This design was run with a modified .lib file in place of the original IHP SG13G2 PDK's. Gate delays, capacitances and power were changed (see the excerpt below), so these are not the results of the original IHP SG13G2. The PDK's .lef, .gds and wire RC files are unchanged.

==> config.mk <==
export PLATFORM = ihp-sg13g2
export DESIGN_NAME = config_scan_chain
export DESIGN_NICKNAME = d
export VERILOG_FILES = /design/src/rtl/config_scan_pkg.sv /design/src/rtl/scan_shift_reg.sv /design/src/rtl/config_scan_chain.sv
export SDC_FILE = /design/constraint.sdc
export NUM_CORES = 1
export LEC_CHECK = 0
export CAP_MARGIN = 5
export CORE_MARGIN = 25
export CORE_UTILIZATION = 68
export CTS_BUF_LIST = sg13g2_buf_8
export DETAILED_ROUTE_END_ITERATION = 6
export DONT_BUFFER_PORTS = 1
export GPL_ROUTABILITY_DRIVEN = 0
export LIB_FILES = /design/modified/sg13g2_stdcell_typ_1p20V_25C.lib
export PLACE_DENSITY = 0.88
export SKIP_CTS_REPAIR_TIMING = 1
export SYNTH_ARGS = -nofsm -noshare
export SYNTH_HDL_FRONTEND = slang
export SYNTH_HIERARCHICAL = 1
export SYNTH_SLANG_ARGS = --single-unit
==> constraint.sdc <==
create_clock -name clk -period 2.24 [get_ports clk]
set_clock_uncertainty 0.2 [all_clocks]
set_input_delay 0.112 -clock clk [delete_from_list [all_inputs] [get_ports clk]]
set_output_delay 0.112 -clock clk [all_outputs]
set_load 0.005 [all_outputs]
==> src/rtl/config_scan_pkg.sv <==
// Shared types for the configuration scan chain.
package config_scan_pkg;

  localparam int unsigned STATE_W = 2;

  // Controller state encoding.
  typedef enum logic [STATE_W-1:0] {
    IDLE   = 2'd0,
    SHIFT  = 2'd1,
    COMMIT = 2'd2
  } state_t;

endpackage

==> src/rtl/scan_shift_reg.sv <==
// Serial-in / parallel-out shift register with parallel load; MSB leaves as scan_out.
module scan_shift_reg #(
  parameter int unsigned WIDTH = 32
) (
  input  logic             clk,
  input  logic             rst,
  input  logic             load,
  input  logic [WIDTH-1:0] load_data,
  input  logic             shift_en,
  input  logic             scan_in,
  output logic [WIDTH-1:0] data,
  output logic             scan_out
);

  // Parallel load wins over shift; new serial bits enter at bit 0.
  always_ff @(posedge clk) begin
    if (rst) begin
      data <= '0;
    end else if (load) begin
      data <= load_data;
    end else if (shift_en) begin
      data <= {data[WIDTH-2:0], scan_in};
    end
  end

  assign scan_out = data[WIDTH-1];

endmodule

==> src/rtl/config_scan_chain.sv <==
// Configuration scan chain: shifts a WIDTH-bit word in, then commits it to cfg_out atomically.
module config_scan_chain
  import config_scan_pkg::*;
#(
  parameter int unsigned WIDTH = 32
) (
  input  logic             clk,
  input  logic             rst,
  input  logic             start,
  input  logic             capture,
  input  logic             scan_en,
  input  logic             scan_in,
  output logic             scan_out,
  output logic [WIDTH-1:0] cfg_out,
  output logic             busy,
  output logic             done
);

  localparam int unsigned CNT_W = $clog2(WIDTH + 1);
  localparam logic [CNT_W-1:0] LAST_CNT = CNT_W'(WIDTH - 1);

  state_t           state;
  logic [CNT_W-1:0] cnt;
  logic [WIDTH-1:0] shift_q;
  logic             load_c;
  logic             shift_c;

  // Shift-register controls: capture only honoured in IDLE, scan_en only in SHIFT.
  assign load_c  = (state == IDLE) && capture;
  assign shift_c = (state == SHIFT) && scan_en;
  assign busy    = (state != IDLE);

  scan_shift_reg #(
    .WIDTH (WIDTH)
  ) u_shift (
    .clk       (clk),
    .rst       (rst),
    .load      (load_c),
    .load_data (cfg_out),
    .shift_en  (shift_c),
    .scan_in   (scan_in),
    .data      (shift_q),
    .scan_out  (scan_out)
  );

  // Controller: shift counting, commit of the shifted word and the done pulse.
  always_ff @(posedge clk) begin
    if (rst) begin
      state   <= IDLE;
      cnt     <= '0;
      cfg_out <= '0;
      done    <= 1'b0;
    end else begin
      done <= 1'b0;
      case (state)
        IDLE: begin
          if (start) begin
            cnt   <= '0;
            state <= SHIFT;
          end
        end
        SHIFT: begin
          if (scan_en) begin
            cnt <= cnt + CNT_W'(1);
            if (cnt == LAST_CNT) begin
              state <= COMMIT;
            end
          end
        end
        COMMIT: begin
          cfg_out <= shift_q;
          done    <= 1'b1;
          state   <= IDLE;
        end
        default: begin
          state <= IDLE;
        end
      endcase
    end
  end

endmodule

==> ihp-sg13g2_excerpts/config.mk <==
# Excerpt of ihp-sg13g2/config.mk
# The design's config.mk overrides what is set with ?=.
export DONT_USE_CELLS += \
sg13g2_lgcp_1 \
sg13g2_sighold \
sg13g2_slgcp_1 \
sg13g2_dfrbp_2
export IO_PLACER_V ?= Metal2
export IO_PLACER_H ?= Metal3
export MIN_ROUTING_LAYER    ?= Metal2
export MAX_ROUTING_LAYER    ?= Metal5
==> ihp-sg13g2_excerpts/tech.lef <==
# Excerpt of ihp-sg13g2/lef/sg13g2_tech.lef
LAYER Metal2
  TYPE ROUTING ;
  DIRECTION VERTICAL ;
  PITCH 0.48 ;
  WIDTH 0.20 ;
END Metal2
LAYER Metal3
  TYPE ROUTING ;
  DIRECTION HORIZONTAL ;
  PITCH 0.42 ;
  WIDTH 0.20 ;
END Metal3
LAYER Metal4
  TYPE ROUTING ;
  DIRECTION VERTICAL ;
  PITCH 0.48 ;
  WIDTH 0.20 ;
END Metal4
LAYER Metal5
  TYPE ROUTING ;
  DIRECTION HORIZONTAL ;
  PITCH 0.42 ;
  WIDTH 0.20 ;
END Metal5
# Excerpt of ihp-sg13g2/lef/sg13g2_stdcell.lef
SITE CoreSite
  CLASS CORE ;
  SIZE 0.48 BY 3.78 ;
END CoreSite
==> ihp-sg13g2_excerpts/setRC.tcl <==
# Excerpt of ihp-sg13g2/setRC.tcl
# kohm/um and pF/um, for estimates until the routed wires are extracted.
set_layer_rc -layer Metal2 -resistance 2.53519E-03 -capacitance 1.69121E-04
set_layer_rc -layer Metal3 -resistance 1.54329E-03 -capacitance 1.82832E-04
set_layer_rc -layer Metal4 -resistance 6.31424E-04 -capacitance 1.66454E-04
set_layer_rc -layer Metal5 -resistance 6.84051E-04 -capacitance 8.57431E-05
set_wire_rc -signal -resistance 2.07259E-03 -capacitance 1.73072E-04
set_wire_rc -clock -resistance 2.48603E-03 -capacitance 1.44812E-04
==> ihp-sg13g2_excerpts/modified/cells.lib <==
/* modified .lib: these are not the original PDK's values */
/* An excerpt, not the whole library; the values are the modified ones that the flow read. It holds,
   for a selection of cell families, the type with the most instances after synthesis of run 1. Some
   cells of the worst setup path after synthesis of run 1 are included. Some of that path's arcs
   have their delay table, with only the index points near the path's slews and loads. Where several
   tables fit an arc's edges, the slowest sets its delay; tables that set no delay on this path are
   left out. The other tables are samples, cut to their first index points. Everything else is left
   out. */
/* /design/modified/sg13g2_stdcell_typ_1p20V_25C.lib (modified) */
library (sg13g2_stdcell_typ_1p20V_25C) {
  delay_model : table_lookup;
  capacitive_load_unit (1,pf);
  leakage_power_unit : "1pW";
  time_unit : "1ns";
  voltage_unit : "1V";
  input_threshold_pct_fall : 50;
  input_threshold_pct_rise : 50;
  nom_voltage : 1.2;
  output_threshold_pct_fall : 50;
  output_threshold_pct_rise : 50;
  slew_lower_threshold_pct_fall : 20;
  slew_lower_threshold_pct_rise : 20;
  slew_upper_threshold_pct_fall : 80;
  slew_upper_threshold_pct_rise : 80;
  power_lut_template (POWER_7x7ds1) {
    variable_1 : input_transition_time;
    variable_2 : total_output_net_capacitance;
  }
  lu_table_template (TIMING_DELAY_7x7ds1) {
    variable_1 : input_net_transition;
    variable_2 : total_output_net_capacitance;
  }
  power_lut_template (passive_POWER_7x1ds1) {
    variable_1 : input_transition_time;
  }
  cell (sg13g2_a21oi_2) {
    area : 14.5152;
    cell_leakage_power : 100.736;
    pin (Y) {
      direction : "output";
      function : "!((A1*A2)+B1)";
      max_capacitance : 0.6;
      timing () {
        related_pin : "A1";
        timing_sense : negative_unate;
        timing_type : combinational;
        cell_rise (TIMING_DELAY_7x7ds1) {
          index_1 ("0.0186, 0.0966");
          index_2 ("0.001, 0.0468");
          values ( \
            "0.0324438, 0.135675", \
            "0.0511464, 0.160279" \
          );
        }
      }
      internal_power () {
        related_pin : "B1";
        rise_power (POWER_7x7ds1) {
          index_1 ("0.0186, 0.0966");
          index_2 ("0.001, 0.0468");
          values ( \
            "0.00703353, 0.00865163", \
            "0.00701179, 0.00795174" \
          );
        }
      }
    }
    pin (A1) {
      direction : "input";
      capacitance : 0.00621995;
    }
    pin (A2) {
      direction : "input";
      capacitance : 0.0065059;
    }
    pin (B1) {
      direction : "input";
      capacitance : 0.00603492;
    }
  }
  cell (sg13g2_and2_1) {
    area : 9.072;
    cell_leakage_power : 74.3094;
    pin (X) {
      direction : "output";
      function : "(A*B)";
      max_capacitance : 0.3;
      timing () {
        related_pin : "A";
        timing_sense : positive_unate;
        timing_type : combinational;
        cell_rise (TIMING_DELAY_7x7ds1) {
          index_1 ("0.0186, 0.0966");
          index_2 ("0.001, 0.0234, 0.039");
          values ( \
            "0.0669605, 0.136433, 0.180573", \
            "0.0994721, 0.169927, 0.213991" \
          );
        }
      }
    }
    pin (A) {
      direction : "input";
      capacitance : 0.00261884;
    }
    pin (B) {
      direction : "input";
      capacitance : 0.0026122;
    }
  }
  cell (sg13g2_buf_16) {
    area : 45.36;
    pin (X) {
      direction : "output";
      function : "A";
      max_capacitance : 4.8;
      timing () {
        related_pin : "A";
        timing_sense : positive_unate;
        timing_type : combinational;
        cell_rise (TIMING_DELAY_7x7ds1) {
          index_1 ("0.0186, 0.0966, 0.174");
          index_2 ("0.001, 0.3744");
          values ( \
            "0.069962, 0.162428", \
            "0.117012, 0.21097", \
            "0.147533, 0.24401" \
          );
        }
      }
    }
    pin (A) {
      direction : "input";
      capacitance : 0.0163679;
    }
  }
  cell (sg13g2_buf_8) {
    area : 23.5872;
    cell_leakage_power : 325.564;
    pin (X) {
      direction : "output";
      function : "A";
      max_capacitance : 2.4;
    }
    pin (A) {
      direction : "input";
      capacitance : 0.00822315;
    }
  }
  cell (sg13g2_dfrbpq_1) {
    area : 48.9888;
    cell_leakage_power : 224.627;
    pin (Q) {
      direction : "output";
      function : "IQ";
      max_capacitance : 0.3;
      timing () {
        related_pin : "CLK";
        timing_sense : non_unate;
        timing_type : rising_edge;
        cell_fall (TIMING_DELAY_7x7ds1) {
          index_1 ("0.0186, 0.0966");
          index_2 ("0.0234, 0.039");
          values ( \
            "0.204936, 0.238856", \
            "0.241916, 0.275971" \
          );
        }
      }
    }
    pin (CLK) {
      direction : "input";
      capacitance : 0.00249271;
      internal_power () {
        rise_power (passive_POWER_7x1ds1) {
          index_1 ("0.0186, 0.0966");
          values ( \
            "0.0171225, 0.0165238" \
          );
        }
      }
    }
    pin (D) {
      direction : "input";
      capacitance : 0.00127766;
    }
    pin (RESET_B) {
      direction : "input";
      capacitance : 0.00457799;
    }
    ff (IQ,IQN) {
      clear : "RESET_B'";
      clocked_on : "CLK";
      next_state : "D";
    }
  }
  cell (sg13g2_inv_1) {
    area : 5.4432;
    cell_leakage_power : 27.0914;
    pin (Y) {
      direction : "output";
      function : "!(A)";
      max_capacitance : 0.3;
      timing () {
        related_pin : "A";
        timing_sense : negative_unate;
        timing_type : combinational;
        cell_rise (TIMING_DELAY_7x7ds1) {
          index_1 ("0.0966, 0.174");
          index_2 ("0.001, 0.0234");
          values ( \
            "0.0374434, 0.119736", \
            "0.0464917, 0.151368" \
          );
        }
      }
    }
    pin (A) {
      direction : "input";
      capacitance : 0.00260938;
    }
  }
  cell (sg13g2_mux2_1) {
    area : 18.144;
    cell_leakage_power : 142.877;
    pin (X) {
      direction : "output";
      function : "(!S*A0)+(S*A1)";
      max_capacitance : 0.3;
      timing () {
        related_pin : "S";
        timing_sense : negative_unate;
        timing_type : combinational;
        when : "(A0 * !A1)";
        cell_fall (TIMING_DELAY_7x7ds1) {
          index_1 ("0.0186, 0.0966, 0.174");
          index_2 ("0.001, 0.0234, 0.039");
          values ( \
            "0.124746, 0.184216, 0.21673", \
            "0.154793, 0.214197, 0.246821", \
            "0.173939, 0.233238, 0.265996" \
          );
        }
      }
      internal_power () {
        related_pin : "S";
        rise_power (POWER_7x7ds1) {
          index_1 ("0.0186, 0.0966, 0.174");
          index_2 ("0.001, 0.0234, 0.039");
          values ( \
            "0.008986, 0.0093628, 0.00939002", \
            "0.00889558, 0.00925326, 0.00931108", \
            "0.00886469, 0.00915228, 0.00921327" \
          );
        }
      }
    }
    pin (A0) {
      direction : "input";
      capacitance : 0.00197419;
    }
    pin (A1) {
      direction : "input";
      capacitance : 0.00204807;
    }
    pin (S) {
      direction : "input";
      capacitance : 0.00358572;
    }
  }
  cell (sg13g2_nand2_1) {
    area : 7.2576;
    cell_leakage_power : 47.1224;
    pin (Y) {
      direction : "output";
      function : "!(A*B)";
      max_capacitance : 0.3;
    }
    pin (A) {
      direction : "input";
      capacitance : 0.00297251;
    }
    pin (B) {
      direction : "input";
      capacitance : 0.00306746;
    }
  }
  cell (sg13g2_nand3b_1) {
    area : 12.7008;
    pin (Y) {
      direction : "output";
      function : "!(!A_N*B*C)";
      max_capacitance : 0.3;
      timing () {
        related_pin : "A_N";
        timing_sense : positive_unate;
        timing_type : combinational;
        cell_fall (TIMING_DELAY_7x7ds1) {
          index_1 ("0.0186, 0.0966, 0.174");
          index_2 ("0.001, 0.0234, 0.039");
          values ( \
            "0.0563496, 0.158402, 0.22746", \
            "0.0797047, 0.181771, 0.251026", \
            "0.0940777, 0.196199, 0.265593" \
          );
        }
      }
    }
    pin (A_N) {
      direction : "input";
      capacitance : 0.00228924;
    }
    pin (B) {
      direction : "input";
      capacitance : 0.00306228;
    }
    pin (C) {
      direction : "input";
      capacitance : 0.00307954;
    }
  }
  cell (sg13g2_nor2_1) {
    area : 7.2576;
    cell_leakage_power : 36.4863;
    pin (Y) {
      direction : "output";
      function : "!(A+B)";
      max_capacitance : 0.3;
      timing () {
        related_pin : "B";
        timing_sense : negative_unate;
        timing_type : combinational;
        cell_fall (TIMING_DELAY_7x7ds1) {
          index_1 ("0.0186, 0.0966");
          index_2 ("0.001, 0.0234");
          values ( \
            "0.0247907, 0.0833269", \
            "0.048812, 0.135353" \
          );
        }
      }
    }
    pin (A) {
      direction : "input";
      capacitance : 0.00301027;
    }
    pin (B) {
      direction : "input";
      capacitance : 0.00288987;
    }
  }
  cell (sg13g2_o21ai_1) {
    area : 9.072;
    cell_leakage_power : 94.98;
    pin (Y) {
      direction : "output";
      function : "!((A1+A2)*B1)";
      max_capacitance : 0.3;
      timing () {
        related_pin : "A2";
        timing_sense : negative_unate;
        timing_type : combinational;
        cell_rise (TIMING_DELAY_7x7ds1) {
          index_1 ("0.0186, 0.0966");
          index_2 ("0.001, 0.0234, 0.039");
          values ( \
            "0.0444477, 0.164437, 0.246039", \
            "0.066802, 0.191514, 0.273384" \
          );
        }
      }
    }
    pin (A1) {
      direction : "input";
      capacitance : 0.00360756;
    }
    pin (A2) {
      direction : "input";
      capacitance : 0.00357444;
    }
    pin (B1) {
      direction : "input";
      capacitance : 0.0034343;
    }
  }
  cell (sg13g2_tiehi) {
    area : 7.2576;
    cell_leakage_power : 44.1302;
    pin (L_HI) {
      direction : "output";
      function : "1";
    }
  }
  cell (sg13g2_xor2_1) {
    area : 14.5152;
    cell_leakage_power : 73.9268;
    pin (X) {
      direction : "output";
      function : "(A^B)";
      max_capacitance : 0.3;
      timing () {
        related_pin : "A";
        timing_sense : non_unate;
        timing_type : combinational;
        cell_rise (TIMING_DELAY_7x7ds1) {
          index_1 ("0.0186, 0.0966");
          index_2 ("0.001, 0.0234, 0.039");
          values ( \
            "0.0698842, 0.226894, 0.334429", \
            "0.103934, 0.266283, 0.374168" \
          );
        }
      }
    }
    pin (A) {
      direction : "input";
      capacitance : 0.00614744;
    }
    pin (B) {
      direction : "input";
      capacitance : 0.0054951;
    }
  }
}
Results with the modified .lib:
Cells and area after synthesis of run 1, for the excerpt's cell types
{"lib_cell": "dfrbpq_1", "count": 73, "total_area_um2": 3576.2}
{"lib_cell": "nor2_1", "count": 39, "total_area_um2": 283.0}
{"lib_cell": "nand2_1", "count": 36, "total_area_um2": 261.3}
{"lib_cell": "o21ai_1", "count": 34, "total_area_um2": 308.4}
{"lib_cell": "mux2_1", "count": 30, "total_area_um2": 544.3}
{"lib_cell": "a21oi_2", "count": 30, "total_area_um2": 435.5}
{"lib_cell": "buf_8", "count": 7, "total_area_um2": 165.1}
{"lib_cell": "inv_1", "count": 5, "total_area_um2": 27.2}
{"lib_cell": "buf_16", "count": 4, "total_area_um2": 181.4}
{"lib_cell": "xor2_1", "count": 3, "total_area_um2": 43.5}
{"lib_cell": "nand3b_1", "count": 3, "total_area_um2": 38.1}
{"lib_cell": "and2_1", "count": 3, "total_area_um2": 27.2}
{"lib_cell": "tiehi", "count": 2, "total_area_um2": 14.5}
{"lib_cell": "other types (16)", "count": 98, "total_area_um2": 1010.6}
{"lib_cell": "total", "count": 367, "total_area_um2": 6916.5}

Cell delays on the worst setup path before layout of run 1
Ideal clock, no wire load.
{"block": "synth_launch", "path_kind": "flip-flop to flip-flop", "launch_clk_at_ns": 0.0000}
{"lib_cell": "dfrbpq_1", "arc": "CLK->Q", "edges": "rise->fall", "input_transition_ns": 0.0000, "fanout": 6, "output_load_pF": 0.0243, "arc_delay_ns": 0.1980, "out_arrival_ns": 0.1980}
{"lib_cell": "nand3b_1", "arc": "A_N->Y", "edges": "fall->fall", "input_transition_ns": 0.0796, "fanout": 5, "output_load_pF": 0.0146, "arc_delay_ns": 0.1366, "out_arrival_ns": 0.3346}
{"lib_cell": "inv_1", "arc": "A->Y", "edges": "fall->rise", "input_transition_ns": 0.1100, "fanout": 2, "output_load_pF": 0.0198, "arc_delay_ns": 0.1114, "out_arrival_ns": 0.4460}
{"lib_cell": "buf_16", "arc": "A->X", "edges": "rise->rise", "input_transition_ns": 0.0942, "fanout": 5, "output_load_pF": 0.0572, "arc_delay_ns": 0.1297, "out_arrival_ns": 0.5757}
{"lib_cell": "buf_16", "arc": "A->X", "edges": "rise->rise", "input_transition_ns": 0.0392, "fanout": 10, "output_load_pF": 0.0362, "arc_delay_ns": 0.0911, "out_arrival_ns": 0.6668}
{"lib_cell": "mux2_1", "arc": "S->X", "edges": "rise->fall", "input_transition_ns": 0.0299, "fanout": 1, "output_load_pF": 0.0034, "arc_delay_ns": 0.1354, "out_arrival_ns": 0.8022}
{"lib_cell": "o21ai_1", "arc": "A2->Y", "edges": "fall->rise", "input_transition_ns": 0.0330, "fanout": 1, "output_load_pF": 0.0030, "arc_delay_ns": 0.0592, "out_arrival_ns": 0.8614}
{"lib_cell": "nor2_1", "arc": "B->Y", "edges": "rise->fall", "input_transition_ns": 0.0518, "fanout": 1, "output_load_pF": 0.0013, "arc_delay_ns": 0.0359, "out_arrival_ns": 0.8973}
{"block": "synth_capture", "arrival_time_ns": 0.8973, "required_time_ns": 1.9152, "setup_slack_ns": 1.0179}

Results with the modified .lib:
==> results.toml, run 1 <==
[global_routing]
via_count_of_the_first_global_routing_pass = 2654
groute.usage.overall = 0.0660
grt_first_pass_wirelength_mm = 16.6
grt_overflow = 0
maximum_number_of_pins_on_one_net_before_global_route_repair = 72
grt_antenna_before_repair = 0

[setup_path]
worstRegToRegCells = 6
cp-end-kind = "register"
critical_path.startpoint_type = "register"
crit_chain = "inv_4, nor2_2, buf_1, nand2_2, a21oi_2, dlygate4sd3_1"
critPathRequiredTime_ns = 2.21
slowest_delay_ns = 0.45
timing.critical_path.depth = 6
critical_path.n_buffers_inverters = 3
critPathTopFamily = "buffers and inverters"
worst_ep_arrival_time_ns = 1.82
standard_cell_with_the_maximum_stage_delay_on_the_critical_path = "dlygate4sd3_1"
reg2reg_slack_ns = 0.39
crit_path_class = "reg2reg"
timing.critical_path.from = "state[1]$_SDFFE_PP0P_"
r2r_start = "state[1]$_SDFFE_PP0P_"
crit_path_max_fanout = 8

[pwr]
total_power_mw = 4.08
static-leakage-power_nw = 113
power_density_nw_per_um2 = 529
vdd.ir_drop.worst_mv = 3.73

[hold_path]
min_from = "u_shift/data[29]$_SDFFE_PP0P_"
hold-path-cell-count = 2
worstHoldPathType = "reg2reg"

[place]
buffer_ports.inserted = 0
detailed_place_hpwl_mm = 7.56
dpl_cell_area_um2 = 7110
placement.setup.worst_slack_ns = 0.553
placedCellCount = 436

[yosys]
synth_cell_types = 29
synthTopCellsByArea = "dfrbpq_1 52%, mux2_1 7.9%, a21oi_2 6.3%"
yosysWarningCount = 4
synth_commonest_cells = "73 x dfrbpq_1, 39 x nor2_1, 36 x nand2_1, 34 x o21ai_1, 32 x nand2b_1"
synthesis.area_um2 = 6920
synth_most_common_cell = "dfrbpq_1"
syn_avg_cell_area_um2 = 18.8
syn_inst = 367
sequential_fraction_of_the_synthesis_area = 0.517
synth.largest_area_cell = "dfrbpq_1"
yosys_register_bits = 73
yosys_top_cell_area_share = 0.517
synth-main-ff-cell = "dfrbpq_1"

[floorplanning]
die_w_um = 151
die_h_um = 151
fp.dieArea_um2 = 22800
core_region_area_um2 = 9860
well_tap_count = 0
total_i_o_pin_count = 41
initial_utilization = 0.702
rows = 26

[sta]
timing.final.hold_violations = 0
finalMaxSlewViolations = 0
finalSetupTns_ns = 0
holdWs_ns = 0.0725
post-route-min-period_ns = 1.85
timing.final.crit_share = 0.826
max_freq_mhz = 541
fin_ws_ns = 0.390
fanout_violations = 2
worst_slew_margin_rel = 0.861
tightest_slew_ns = 0.348
finalSetupViolCount = 0
grt_setup_unrepaired = "false"

[route]
dr_wl_metal4_um = 279
detailroute.via_count = 2606
firstDrtPassIters = 4
drtIter0Drc = 174
drc = 0
length_of_routed_metal3_wiring_mm = 4.23
route.detailed.vias_per_inst = 5.57
metal2_layer_wirelength_in_the_final_routing_mm = 5.80
antenna_violating_nets_post_route = 0
wirelength_mm = 10.3
wire_length_per_cell_um = 22.0

[clock_tree]
numCtsBuffers = 17
cts_tree = "built"
ctsHtreeMaxLevel = 4
ctsLongestPathBuffers = 2
clk_latency_ns = 0.29
clockRootBuffer = "buf_8"
clkSinkCount = 73
clk_pin_slew_ns = 0.04

[final_layout]
insertedDiodeCount = 0
layout.nets = 469
fin_cells = 468
final_core_util = 0.782
syn2layout_area_growth_pct = 11.5
fillerInstances = 407
fin_area_um2 = 7710
share_of_post_route_cells_with_drive_strength_above_1 = 0.179

[outcome]
outcome = "finished with violations"
violations_in_the_final_reports = "max-fanout violations"

[flow_run]
max-cap-violations = 0
==> final timing paths <==
path,end
setup / recovery,cfg_out[14]$_SDFFE_PP0P_
hold / removal,cfg_out[29]$_SDFFE_PP0P_
setup reg to reg,cfg_out[14]$_SDFFE_PP0P_
hold reg to reg,cfg_out[29]$_SDFFE_PP0P_
==> worst reg2reg max path, delay by kind of cell (launching register included) <==
| family | cells | stage delay (ns) |
|---|---|---|
| simple gates | 2 | 0.34 |
| compound gates | 1 | 0.04 |
| buf+inv | 3 | 0.91 |
| flops | 1 | 0.24 |
==> sequential cells by signal, indices dropped and copies added, names as in the netlist <==
name / count
cfg_out: 32
u_shift/data: 32
cnt: 6
state: 2
done: 1
==> final cells by class <==
| cell class | count | area (um2) | area share |
|---|---|---|---|
| multi-input combinational | 260 | 2790 | 0.362 |
| clock buffer | 17 | 401 | 0.0520 |
| inverter | 6 | 38.1 | 0.00494 |
| sequential | 73 | 3580 | 0.464 |
| clock inverter | 7 | 38.1 | 0.00494 |
| tie | 73 | 530 | 0.0687 |
| timing repair buffer | 32 | 334 | 0.0433 |
==> cells in the final DEF, fill, tap and decap left out, types with 7 or more instances in the layout <==
master	n
dfrbpq_1	73
tiehi	73
nor2_1	39
nand2_1	36
o21ai_1	34
nand2b_1	32
nand2_2	30
a21oi_2	30
mux2_1	30
buf_1	24
buf_8	17
inv_1	12
dlygate4sd3_1	7
==> layer usage <==
metal,GRT usage,part of all wire,up-vias
Metal3,0.0970,0.41,61
Metal1,-,-,1393
Metal5,0,0,-
Metal4,0.00103,0.027,0
Metal2,0.175,0.56,1152
==> kinds of logic (layout without fill, tap and decap cells) <==
family / after synthesis / count (layout) / share of synthesized area
muxes: 33 / 33 / 0.0874
other: 2 / 73 / 0.00210
DFF: 73 / 73 / 0.517
and+or+nand+nor: 153 / 153 / 0.193
buffers and inverters: 32 / 62 / 0.0769
AOI/OAI and AO/OA: 71 / 71 / 0.117
xor gates and xnor gates: 3 / 3 / 0.00630
==> power by group <==
group          total, mW  switching (mW)  internal (mW)
registers           2.83          0.0229           2.81
logic              0.165          0.0841         0.0810
clock network       1.08           0.321          0.763
No activity file was read; power rests on OpenSTA's default activity.
==> inputs of run 2 (changes only) <==
- CORE_UTILIZATION: 68 -> 57
- PLACE_DENSITY: 0.88 -> 0.79
- clock period: 2.24 -> 1.7 ns (I/O delays scaled with it)
Results with the modified .lib:
==> run 2 against run 1 <==
Effect of this change: the flow still finishes with violations (max-fanout violations); sequential power grew 32%; design area grew 0.54%; setup slack lost 0.25 ns; clock-buffer cell count is the same; combinational power grew 35%; die area grew 13%; worst hold slack lost 0.057 ns; register-to-register slack lost 0.21 ns; critical path depth grew 1; clock power grew 32%; largest power group unchanged; highest routed layer unchanged.
==> results.toml, run 2 (synthesis gave the netlist of run 1 again) <==
[floorplanning]
well_tap_count = 0
rows = 28
fp.dieArea_um2 = 25600
total_i_o_pin_count = 41
die_w_um = 160
die_h_um = 160
core_region_area_um2 = 11600
initial_utilization = 0.597

[sta]
grt_setup_unrepaired = "false"
finalSetupTns_ns = 0
worst_slew_margin_rel = 0.883
holdWs_ns = 0.0153
tightest_slew_ns = 0.294
post-route-min-period_ns = 1.56
finalSetupViolCount = 0
finalMaxSlewViolations = 0
fanout_violations = 2
max_freq_mhz = 639
timing.final.hold_violations = 0
timing.final.crit_share = 0.920

[pwr]
power_density_nw_per_um2 = 695
vdd.ir_drop.worst_mv = 11.4
static-leakage-power_nw = 191
total_power_mw = 5.39

[outcome]
violations_in_the_final_reports = "max-fanout violations"
outcome = "finished with violations"

[setup_path]
crit_path_max_fanout = 8
crit_path_class = "in2reg"
critical_path.startpoint_type = "input pin"
cp-end-kind = "register"
crit_chain = "dlygate4sd3_1, nand3b_1, inv_1, buf_1, mux2_1, o21ai_1, nor2_1"
critPathRequiredTime_ns = 1.67
slowest_delay_ns = 0.48
critPathTopFamily = "buffers and inverters"
critical_path.n_buffers_inverters = 3
worst_ep_arrival_time_ns = 1.53
standard_cell_with_the_maximum_stage_delay_on_the_critical_path = "dlygate4sd3_1"

[global_routing]
grt_first_pass_wirelength_mm = 17.1
groute.usage.overall = 0.0588
maximum_number_of_pins_on_one_net_before_global_route_repair = 72
grt_antenna_before_repair = 0
via_count_of_the_first_global_routing_pass = 2634
grt_overflow = 0

[clock_tree]
clockRootBuffer = "buf_8"
ctsHtreeMaxLevel = 4
clk_pin_slew_ns = 0.04
numCtsBuffers = 17
cts_tree = "built"
ctsLongestPathBuffers = 2
clkSinkCount = 73
clk_latency_ns = 0.28

[final_layout]
insertedDiodeCount = 0
fillerInstances = 551
reg.largest.list = "cfg_out (32), u_shift/data (32), cnt (6)"
syn2layout_area_growth_pct = 12.1
highest_count_cells_in_the_layout_ignoring_fill_and_taps = "73 x dfrbpq_1, 73 x tiehi, 39 x nor2_1"
share_of_post_route_cells_with_drive_strength_above_1 = 0.190
layout.nets = 470

[route]
drtIter0Drc = 155
firstDrtPassIters = 4
wire_length_per_cell_um = 22.6
detailroute.via_count = 2634
dr_wl_metal4_um = 212
metal2_layer_wirelength_in_the_final_routing_mm = 5.94
wirelength_mm = 10.6
drc = 0
length_of_routed_metal3_wiring_mm = 4.44
antenna_violating_nets_post_route = 0
route.detailed.vias_per_inst = 5.62

[place]
detailed_place_hpwl_mm = 7.75
buffer_ports.inserted = 0

[hold_path]
worstHoldPathType = "in2reg"

[flow_run]
max-cap-violations = 0
[run 2: area by class of cell]
class / count / area [um2] / share of cell area
Sequential cell: 73 / 3580 / 0.461
Multi-Input combinational cell: 260 / 2790 / 0.360
Tie cell: 73 / 530 / 0.0683
Clock buffer: 17 / 401 / 0.0517
Timing Repair Buffer: 33 / 376 / 0.0484
Clock inverter: 7 / 38.1 / 0.00491
Inverter: 6 / 38.1 / 0.00491
[run 2: metal layers]
metal,vias up,part of all wire,track usage
Metal1,1393,-,-
Metal2,1191,0.56,0.154
Metal3,50,0.42,0.0886
Metal4,0,0.020,0
Metal5,-,0,0
[run 2: power by group]
part / switching [mW] / internal, mW
clock network: 0.428 / 1.01
logic: 0.112 / 0.110
registers: 0.0307 / 3.70
[run 2: through the flow]
stage	util	area, um2	std cells	setup slack (ns)
floorplan	-	7430	438	0.478
global placement	0.620	7190	439	0.269
detailed placement	0.620	7190	439	0.207
CTS	0.658	7630	463	0.178
global route	0.669	7750	469	0.0201
finish	0.669	7750	469	0.136
[run 2: path summary, 6_finish.rpt]
kind                                 from  cells past startpoint  slack (ns)                            end
min reg2reg  u_shift/data[0]$_SDFFE_PP0P_                      2        0.07        cfg_out[0]$_SDFFE_PP0P_
max                               scan_en                      7        0.14   u_shift/data[4]$_SDFFE_PP0P_
max reg2reg         state[1]$_SDFFE_PP0P_                      6        0.18   u_shift/data[4]$_SDFFE_PP0P_
min                               capture                      4        0.02  u_shift/data[24]$_SDFFE_PP0P_
[run 2: worst min-delay path, stage by stage]
cell and delay, ns:
and2_1 0.14, buf_8 0.14, o21ai_1 0.07, nor2_1 0.03
==> inputs of run 3 (changes only) <==
- CORE_UTILIZATION: 57 -> 68
- PLACE_DENSITY: 0.79 -> 0.88
- clock period: 1.7 -> 1.87 ns (I/O delays scaled with it)
Results with the modified .lib:
==> run 3 against run 2 <==
Effect of this change: the flow still finishes with violations (max-fanout violations); design area shrank 0.19%; clock-buffer cell count is the same; combinational power shrank 4%; setup slack gained 0.16 ns; highest routed layer unchanged; non-clock buffer count shrank 1; routed wire length grew 4.5%.
==> results.toml, run 3 (synthesis gave the netlist of run 1 again) <==
[global_routing]
grt_overflow = 0
groute.usage.overall = 0.0717
grt_antenna_before_repair = 0
maximum_number_of_pins_on_one_net_before_global_route_repair = 72
grt_first_pass_wirelength_mm = 17.9
via_count_of_the_first_global_routing_pass = 2688

[floorplanning]
total_i_o_pin_count = 41
fp.dieArea_um2 = 22800
die_w_um = 151
die_h_um = 151
core_region_area_um2 = 9860
rows = 26
initial_utilization = 0.702
well_tap_count = 0

[sta]
finalSetupViolCount = 0
max_freq_mhz = 636
timing.final.hold_violations = 0
post-route-min-period_ns = 1.57
grt_setup_unrepaired = "false"
tightest_slew_ns = 0.339
fanout_violations = 2
holdWs_ns = 0.0771
finalSetupTns_ns = 0
timing.final.crit_share = 0.841
finalMaxSlewViolations = 0
worst_slew_margin_rel = 0.865

[clock_tree]
numCtsBuffers = 17
ctsHtreeMaxLevel = 4
clkSinkCount = 73
ctsLongestPathBuffers = 2
clockRootBuffer = "buf_8"
clk_pin_slew_ns = 0.04
cts_tree = "built"
clk_latency_ns = 0.29

[setup_path]
cp-end-kind = "register"
critical_path.startpoint_type = "input pin"
worst_ep_arrival_time_ns = 1.53
critPathRequiredTime_ns = 1.82
crit_path_class = "in2reg"
crit_path_max_fanout = 4
reg2reg_slack_ns = 0.33

[route]
drtIter0Drc = 215
firstDrtPassIters = 4
antenna_violating_nets_post_route = 0
drc = 0
wire_length_per_cell_um = 23.7
detailroute.via_count = 2652
route.detailed.vias_per_inst = 5.67
wirelength_mm = 11.1

[outcome]
violations_in_the_final_reports = "max-fanout violations"
outcome = "finished with violations"

[final_layout]
fin_cells = 468
layout.nets = 469
reg.largest.list = "cfg_out (32), u_shift/data (32), cnt (6)"
share_of_post_route_cells_with_drive_strength_above_1 = 0.188
insertedDiodeCount = 0
syn2layout_area_growth_pct = 11.9
highest_count_cells_in_the_layout_ignoring_fill_and_taps = "73 x dfrbpq_1, 73 x tiehi, 39 x nor2_1"

[hold_path]
worstHoldPathType = "reg2reg"

[place]
buffer_ports.inserted = 0
detailed_place_hpwl_mm = 8.23
placedCellCount = 437

[pwr]
power_density_nw_per_um2 = 634
vdd.ir_drop.worst_mv = 4.99
static-leakage-power_nw = 113

[flow_run]
max-cap-violations = 0
==> run 3: per-stage QoR <==
step / total power [mW] / util / worst slack, ns / cell area, um2
global route: 5.02 / 0.785 / 0.224 / 7740
floorplan: 3.61 / - / 0.648 / 7430
detailed placement: 3.60 / 0.726 / 0.400 / 7160
finish: 4.91 / 0.785 / 0.297 / 7740
CTS: 4.89 / 0.770 / 0.367 / 7600
global placement: 3.59 / 0.726 / 0.444 / 7160
==> run 3: worst paths after layout <==
path | endpoint | cells past startpoint | startpoint
worst min-delay path | cfg_out[27]$_SDFFE_PP0P_ | 2 | u_shift/data[27]$_SDFFE_PP0P_
worst min register to register | cfg_out[27]$_SDFFE_PP0P_ | 2 | u_shift/data[27]$_SDFFE_PP0P_
worst max-delay path | cnt[3]$_SDFFE_PP0P_ | 6 | scan_en
worst max register to register | cnt[3]$_SDFFE_PP0P_ | 5 | state[0]$_SDFFE_PP0P_
==> run 3: final cells by class <==
type,instances,area (um2)
Tie cell,73,530
Clock inverter,7,38.1
Inverter,6,38.1
Multi-Input combinational cell,260,2790
Sequential cell,73,3580
Timing Repair Buffer,32,361
Clock buffer,17,401
Fill cell,394,2120
==> run 3: layer usage <==
layer	up-vias	global-route usage	wire, um
Metal5	-	0	0
Metal4	0	0.00123	355
Metal3	83	0.0978	4300
Metal2	1171	0.200	6420
Metal1	1398	-	-
==> run 3: critical path: stages <==
cell and delay (ns):
dlygate4sd3_1 0.48, mux2_2 0.11, dlygate4sd3_1 0.50, nand4_1 0.11, xor2_1 0.13, nor2_1 0.09
==> run 3: power by group <==
group          internal, mW  switching, mW
Clock                 0.914          0.385
Combinational         0.107          0.107
Sequential             3.36         0.0288
